$ cat src/rtl/top_pkg.sv
// Shared types and constants for the dual transform pipeline.
package top_pkg;

    localparam int                 DATA_W     = 32;
    localparam int                 NUM_STAGES = 4;
    localparam logic [15:0]        LFSR_TAPS  = 16'hB400;
    localparam logic [DATA_W-1:0]  P2_XOR_K   = 32'h5A5A5A5A;
    localparam logic [DATA_W-1:0]  P2_ADD_K   = 32'd7;

    // One pipeline slot: valid flag travelling with its data word.
    typedef struct packed {
        logic              valid;
        logic [DATA_W-1:0] data;
    } stage_t;

    // Per-stage data transform selector.
    typedef enum logic [2:0] {
        XF_INC  = 3'd0,
        XF_MUL3 = 3'd1,
        XF_ADD7 = 3'd2,
        XF_XOR  = 3'd3,
        XF_PASS = 3'd4
    } xform_e;

    // Modular 32-bit transforms; x*3 is built as (x<<1)+x to avoid a multiplier.
    function automatic logic [DATA_W-1:0] apply_xform(input xform_e xf,
                                                      input logic [DATA_W-1:0] x);
        logic [DATA_W-1:0] r;
        case (xf)
            XF_INC:  r = x + DATA_W'(1);
            XF_MUL3: r = (x << 1) + x;
            XF_ADD7: r = x + P2_ADD_K;
            XF_XOR:  r = x ^ P2_XOR_K;
            default: r = x;
        endcase
        return r;
    endfunction

    // Transform used by stage idx (1..NUM_STAGES) of pipeline 2.
    function automatic xform_e p2_xform(input int idx);
        xform_e r;
        case (idx)
            1:       r = XF_MUL3;
            2:       r = XF_ADD7;
            3:       r = XF_XOR;
            default: r = XF_PASS;
        endcase
        return r;
    endfunction

endpackage

$ cat src/rtl/top_pipe_stage.sv
// One pipeline register: async clear, hold on stall, fixed data transform.
module pipe_stage
    import top_pkg::*;
#(
    parameter xform_e XFORM = XF_PASS
) (
    input  logic   clk_i,
    input  logic   rst_i,
    input  logic   stall_i,
    input  stage_t d_i,
    output stage_t q_o
);

    stage_t stage_q;
    stage_t stage_d;

    // Next slot: valid passes through, transform applied whether or not valid.
    always_comb begin
        stage_d      = d_i;
        stage_d.data = apply_xform(XFORM, d_i.data);
    end

    // Slot register; frozen while the global stall is high.
    always_ff @(posedge clk_i or posedge rst_i) begin
        if (rst_i) begin
            stage_q <= '0;
        end else if (!stall_i) begin
            stage_q <= stage_d;
        end
    end

    assign q_o = stage_q;

endmodule

$ cat src/rtl/top.sv
// Two independent 5-register pipelines sharing an LFSR-driven global stall.
module top
    import top_pkg::*;
#(
    parameter bit          STALL_EN  = 1'b1,
    parameter logic [15:0] LFSR_SEED = 16'hACE1
) (
    input  logic              clk,
    input  logic              reset,
    output logic [DATA_W-1:0] out_data_1,
    output logic [DATA_W-1:0] out_data_2,
    output logic              out_valid_1,
    output logic              out_valid_2
);

    // An all-zero seed would lock the LFSR at zero forever.
    if (LFSR_SEED == 16'h0000) begin : g_bad_seed
        $error("top: LFSR_SEED must be nonzero");
    end

    logic [15:0]       lfsr_q;
    logic [15:0]       lfsr_d;
    logic              stall;
    logic [DATA_W-1:0] cnt1_q;
    logic [DATA_W-1:0] cnt1_d;
    logic [DATA_W-1:0] cnt2_q;
    logic [DATA_W-1:0] cnt2_d;
    stage_t            p1_s0_q;
    stage_t            p2_s0_q;
    stage_t            p1_stg [0:NUM_STAGES];
    stage_t            p2_stg [0:NUM_STAGES];

    // Galois right-shift step: feedback bit is the outgoing LSB.
    always_comb begin
        lfsr_d = {1'b0, lfsr_q[15:1]};
        if (lfsr_q[0]) begin
            lfsr_d = lfsr_d ^ LFSR_TAPS;
        end
    end

    // Stall generator free-runs, independent of the stall it produces.
    always_ff @(posedge clk or posedge reset) begin
        if (reset) begin
            lfsr_q <= LFSR_SEED;
        end else begin
            lfsr_q <= lfsr_d;
        end
    end

    // Decoded from a register only, so no input reaches the outputs combinationally.
    assign stall = STALL_EN && (lfsr_q[1:0] == 2'b00);

    assign cnt1_d = cnt1_q + DATA_W'(1);
    assign cnt2_d = cnt2_q + DATA_W'(2);

    // Sources: capture the running count as a new valid item, then advance.
    always_ff @(posedge clk or posedge reset) begin
        if (reset) begin
            cnt1_q  <= '0;
            cnt2_q  <= '0;
            p1_s0_q <= '0;
            p2_s0_q <= '0;
        end else if (!stall) begin
            cnt1_q  <= cnt1_d;
            cnt2_q  <= cnt2_d;
            p1_s0_q <= '{valid: 1'b1, data: cnt1_q};
            p2_s0_q <= '{valid: 1'b1, data: cnt2_q};
        end
    end

    assign p1_stg[0] = p1_s0_q;
    assign p2_stg[0] = p2_s0_q;

    for (genvar i = 1; i <= NUM_STAGES; i++) begin : g_stage
        pipe_stage #(.XFORM(XF_INC)) u_p1 (
            .clk_i   (clk),
            .rst_i   (reset),
            .stall_i (stall),
            .d_i     (p1_stg[i-1]),
            .q_o     (p1_stg[i])
        );
        pipe_stage #(.XFORM(p2_xform(i))) u_p2 (
            .clk_i   (clk),
            .rst_i   (reset),
            .stall_i (stall),
            .d_i     (p2_stg[i-1]),
            .q_o     (p2_stg[i])
        );
    end

    // An item is reported only in the cycle it leaves the last stage.
    assign out_data_1  = p1_stg[NUM_STAGES].data;
    assign out_data_2  = p2_stg[NUM_STAGES].data;
    assign out_valid_1 = p1_stg[NUM_STAGES].valid & ~stall;
    assign out_valid_2 = p2_stg[NUM_STAGES].valid & ~stall;

endmodule

$ cat config.mk
export PLATFORM = asap7
export DESIGN_NAME = top
export DESIGN_NICKNAME = d
export VERILOG_FILES = /design/src/rtl/top_pkg.sv /design/src/rtl/top_pipe_stage.sv /design/src/rtl/top.sv
export SDC_FILE = /design/constraint.sdc
export NUM_CORES = 1
export LEC_CHECK = 0
export ABC_CLOCK_PERIOD_IN_PS = 7320
export BUFFER_PORTS_ARGS = -buffer_cell BUFx4_ASAP7_75t_R
export CORE_ASPECT_RATIO = 0.9
export CORE_MARGIN = 1.5
export CORE_UTILIZATION = 63
export CORNER = WC
export DETAILED_ROUTE_END_ITERATION = 8
export HOLD_SLACK_MARGIN = 3.0
export PLACE_DENSITY = 0.83
export SLEW_MARGIN = 10
export SYNTH_ARGS = -nofsm -noshare
export SYNTH_HDL_FRONTEND = slang
export SYNTH_SLANG_ARGS = --single-unit
$ cat constraint.sdc
# times in ps, capacitances in fF
create_clock -name clk -period 7320 [get_ports clk]
set_input_delay 0 -clock clk [delete_from_list [all_inputs] [get_ports clk]]
set_output_delay 0 -clock clk [all_outputs]
set_load 2 [all_outputs]
After elaboration in Yosys (flattened, before gate mapping)
Cells that the tools add are included.
Widths: inputs -> output; s select.
{"block": "totals", "input_bits": 2, "output_inout_bits": 66, "register_bits": 405, "elab_cells": 32}
{"block": "op_classes", "n_mux": 1, "n_reduce_logical": 1, "addsub": 8, "bitwise_logic": 4}
{"cell": "$add 32x1->32 const B", "count": 5}
{"cell": "$add 32x2->32 const B", "count": 1}
{"cell": "$add 32x3->32 const B", "count": 1}
{"cell": "$add 32x32->32", "count": 1}
{"cell": "$mux 16", "count": 1}
{"cell": "$not 16->16", "count": 1}
{"cell": "$not 3->4", "count": 1}
{"cell": "$logic_not 2->1", "count": 1}
{"cell": "$and 1x1->1", "count": 1}
{"cell": "$not 1->1", "count": 1}

Longest topological paths before layout
{"block": "depth", "word_depth": 3, "mapped_depth": 9, "depth_no_buf": 7}

By module
Synthesis repeated with hierarchy kept, for this count alone.
{"block": "hier_totals", "hier_cells": 2594, "hier_area_um2": 357.910}
{"module": "pipe_stage (g_stage[1].u_p1 ...)", "instances": 4, "cells_each": 252, "seq_area_each_um2": 12.510, "area_per_inst_um2": 32.951}
{"module": "top", "instances": 1, "cells_each": 525, "seq_area_each_um2": 54.208, "area_per_inst_um2": 89.594}
{"module": "pipe_stage (g_stage[1].u_p2)", "instances": 1, "cells_each": 503, "seq_area_each_um2": 12.510, "area_per_inst_um2": 59.326}
{"module": "pipe_stage (g_stage[2].u_p2)", "instances": 1, "cells_each": 260, "seq_area_each_um2": 12.510, "area_per_inst_um2": 34.234}
{"module": "pipe_stage (g_stage[3].u_p2)", "instances": 1, "cells_each": 157, "seq_area_each_um2": 12.510, "area_per_inst_um2": 21.826}
{"module": "pipe_stage (g_stage[4].u_p2)", "instances": 1, "cells_each": 141, "seq_area_each_um2": 12.510, "area_per_inst_um2": 21.126}

Least setup slack after synthesis
No wires, ideal clock.
{"block": "synth_timing", "kind": "register to register", "from": "reg cnt2_q[5]", "to": "reg cnt2_q[31]", "arrival_ps": 671.2, "slack_ps": 6614.5, "required_time_ps": 7285.7, "setup_ps": 34.3, "stages_incl_launch_ff": 9, "path_buffers": 1, "period_less_slack_ps": 705.5, "path_cell_list": "DFFASRHQNx1 -> OR4x1 -> OR4x1 -> OR5x1 -> BUFx2 -> OR5x1 -> OR5x1 -> OR3x1 -> XOR2x2"}
{"block": "synth_via", "elab_chain_len": 1}
{"item": "start, declared", "line_no": "top.sv:26", "text": "logic [DATA_W-1:0] cnt2_q;"}
{"item": "start signal, assigned", "line_no": "top.sv:65", "text": "cnt2_q <= cnt2_d;"}
{"item": "$add 32x2->32", "line_no": "top.sv:54", "text": "assign cnt2_d = cnt2_q + DATA_W'(2);"}
No other way between the ends.
A chain may end at the register's enable or synchronous reset.

Final worst setup path
{"block": "layout_timing", "from": "reg lfsr_q[0]", "to": "reg g_stage[4].u_p2.stage_q, in the netlist g_stage[4].u_p2.q_o[15]"}
{"block": "layout_via", "elab_chain_len": 1}
{"item": "start, declared", "line_no": "top.sv:21", "text": "logic [15:0] lfsr_q;"}
{"item": "start signal, assigned", "line_no": "top.sv:46", "text": "lfsr_q <= lfsr_d;"}
{"item": "$logic_not 2->1", "line_no": "top.sv:51", "text": "assign stall = STALL_EN && (lfsr_q[1:0] == 2'b00);"}
{"item": "end signal, assigned", "line_no": "top_pipe_stage.sv:28", "text": "stage_q <= stage_d;"}
{"item": "end, declared", "line_no": "top_pipe_stage.sv:14", "text": "stage_t stage_q;"}
No other way between the ends.

==> flow_summary_export.csv <==
group,metric,value,unit
setup_path,crit_cells,6,
synthesis,synth_warnings,1,
pwr,p_sw_share,27.5,%
die,io_pins,68,
layout,drive_above_1_share,24.1,%
clock_network,cts_tree,"done",
global_route,grt_pass1_wl,8.30,mm
placement,gp_congestion,0.573,
setup_path,cp.required,7417,ps
global_route,first_global_vias,16800,
pwr,p_int,45.5,uW
clock_network,h-tree-depth,1,
layout,nNetsFinal,2396,
placement,dp.cells,2520,
route,drt.antenna.violating_nets,0,
clock_network,cts_max_path_buffers,3,
route,avgRoutedWirePerCell,1.93,um
synthesis,synth.avg_cell_area,0.153,um2
clock_network,root_buffer,"BUFx8",
placement,hpwl,3.48,mm
route,viasPerCell,7.43,
layout,area_growth,9.21,%
global_route,grt-ovfl-total,0,
setup_path,r2r_cells,6,
setup_path,cpLargestDelayFamily,"buffers and inverters",
clock_network,numCtsBuffers,22,
worst_hold_path,hold_path_class,"input pin to async pin",
clock_network,clock_sinks,399,
setup_path,crit_buf_inv,4,
sta,max_slew_margin,11.9,%
sta,fin_crit_sh,14.0,%
sta,setup_viol,0,
synthesis,netlist_area,311,um2
synthesis,async_flop_share,100,%
route,drt-initial-drc-count,568,
setup_path,critical_path_class,"flop to flop",
route,dr.pass1.iters,4,
pwr,power.switching,18.8,uW
setup_path,slowest_stage,"DFFASRHQNx1",
die,core,486,um2
sta,fmax,977,MHz
route,dr_total_vias,19000,
pwr,combPwrFrac,7.9,%
layout,post-route-util,69.9,%
sta,hold_viol_final,0,
route,wl_m2,1.97,mm
setup_path,crit_fanout,103,
setup_path,cpMostUsedCell,"BUFx3",
setup_path,worst_setup_path_end_kind,"flop",
sta,skew,14.7,ps
route,m4WireLength,457,um
sta,min_period,1024,ps
flow_run,max-cap-violations,0,
synthesis,ys_seq_area_share,48.6,%
die,initial_utilization,64.0,%
sta,rsz0062_at_grt,"no",
pwr,share_clk_of_total_power,51.4,%
synthesis,syn_inst,2038,
setup_path,max_stage_delay,176,ps
setup_path,cp-start-kind,"flop",
run_status,status,"finished, final reports clean",
route,drc,0,
global_route,grt_max_degree,104,
die,fp.dieW,26.4,um
pwr,vdd_drop_max,0.000129,V
layout,stdcell_count,2561,
route,drt_wl_total,4.95,mm
placement,portBuffers,67,
synthesis,synth_seq_cells,399,
sta,final_max_slew_viol_count,0,
setup_path,crit_chain,"BUFx5 -> NAND2x2 -> BUFx6f -> BUFx3 -> BUFx3 -> OA21x2",
clock_network,path_clk_slew,26,ps
setup_path,critPathArrivalTime,1121,ps
clock_network,clock_latency,135,ps
global_route,grt.total_usage,9.27,%
sta,worst_pin_slew,282,ps
pwr,p_seq_share,40.7,%
synthesis,synth_ff_type,"DFFASRHQNx1",
pwr,leakagePower,4050,nW
die,die-height,24.1,um
layout,n_antenna_cell,0,
synthesis,yosysUniqueCellTypes,34,
sta,tns,0,ps
die,dieArea,637,um2
route,route.m3.wl,2.45,mm
die,row_count,77,
pwr,p_per_area,201,nW/um2
==> power groups by stage <==
stage | logic, mW | registers [mW] | clock network (mW)
6_report | 0.00540 | 0.0278 | 0.0351
5_1_grt | 0.00564 | 0.0278 | 0.0371
2_1_floorplan | 0.00499 | 0.0285 | 0
3_5_place_dp | 0.00529 | 0.0285 | 0
4_1_cts | 0.00534 | 0.0279 | 0.0355
3_3_place_gp | 0.00527 | 0.0285 | 0
==> cell type report <==
class / count / area [um2]
Fill cell: 2298 / 146
Sequential cell: 399 / 151
Inverter: 140 / 6.17
Tie cell: 399 / 17.5
Clock inverter: 7 / 0.875
Multi-Input combinational cell: 1346 / 143
Timing Repair Buffer: 86 / 8.95
Clock buffer: 30 / 7.93
Tap cell: 154 / 4.49
==> stage by stage <==
| stage | setup slack, ps | power (mW) | cell area (um2) | hold WS, ps |
|---|---|---|---|---|
| 6_report | 6296 | 0.0684 | 340 | 13.6 |
| 5_1_grt | 6264 | 0.0705 | 340 | 11.6 |
| 4_1_cts | 6296 | 0.0687 | 340 | 12.3 |
| 3_5_place_dp | 6309 | 0.0338 | 331 | 64.0 |
| 3_3_place_gp | 6319 | 0.0338 | 331 | 63.8 |
| 2_1_floorplan | 4886 | 0.0335 | 329 | 67.2 |
==> cell usage after synthesis, types with 10 or more instances <==
library cell  count  share of area [%]
NAND2x1         114                3.2
OAI21x1          75                2.8
XNOR2x2          53                2.7
AND2x2           67                1.9
OA22x2           14               0.66
NOR2x1          119                3.3
AND3x1          102                2.9
OA211x2          10               0.37
AOI21x1          57                2.1
OR5x1            35                1.3
OR3x1            91                2.6
INVx1           140                2.0
XOR2x2          132                6.8
DFFASRHQNx1     399                 49
OR2x2            46                1.3
OR4x1            50                1.6
OA21x2          124                4.1
BUFx2           151                3.5
AO21x1          205                5.8
==> layer usage <==
metal	GRT usage, %	share of wire (%)
M5	1.02	1.6
M2	25.3	40
M4	1.22	9.2
M3	18.2	49
M7	0	0
M6	0	0
==> cells in the final DEF (no fill, tap or decap), types with 7 or more instances in the layout <==
cell           n
OR4x1         50
AND3x1       102
XNOR2x2       53
OR5x1         35
OA22x2        14
AO22x1         7
OR2x2         46
NOR2x1       119
AND2x2        67
AO221x1        8
OAI22x1        8
OR3x1         91
BUFx16f       19
XOR2x2       132
AO21x1       205
OAI21x1       75
OA211x2       10
OA21x2       124
AOI21x1       57
INVx1        139
NAND2x1      113
DFFASRHQNx1  399
TIEHIx1      399
BUFx4         67
==> path summary, 6_finish.rpt <==
kind	startpoint	to	slack, ps
max in group asynchronous	reset	lfsr_q[6]	6955
worst min register to register	lfsr_q[2]	lfsr_q[1]	59
worst max-delay path	lfsr_q[0]	g_stage[4].u_p2.q_o[15]	6296
min in group clk	lfsr_q[2]	lfsr_q[1]	59
worst min-delay path	reset	g_stage[4].u_p1.q_o[4]	14
worst max register to register	lfsr_q[0]	g_stage[4].u_p2.q_o[15]	6296
==> state kept, by name, indices dropped and copies added (netlist names) <==
signal	cells
cnt2_q	31
g_stage.u_p2.q_o	129
cnt1_q	32
p2_s0_q	31
lfsr_q	16
p1_s0_q	32
g_stage.u_p1.q_o	128
==> logic make-up (layout without fill, tap and decap cells) <==
kind of cell    Yosys count  after routing  synth area share, %
xor+xnor                185            185                 9.53
flops                   399            399                 48.6
simple gates            634            634                 18.5
other cells               1            399               0.0141
compound gates          527            527                 17.9
buf+inv                 292            263                 5.53
==> worst register-to-register path, delay by kind of cell (launching register included) <==
family	cells	stage delay, ps
AO/OA/AOI/OAI	1	85
buffers and inverters	4	617
AND/OR/NAND/NOR	1	109
flip-flops	1	176
==> what timing repair did <==
item	in CTS	in global routing
setup buffers	0	0
hold buffers	4	0
hold endpoints to repair	52	0
Power figures use the tool's default switching activity.
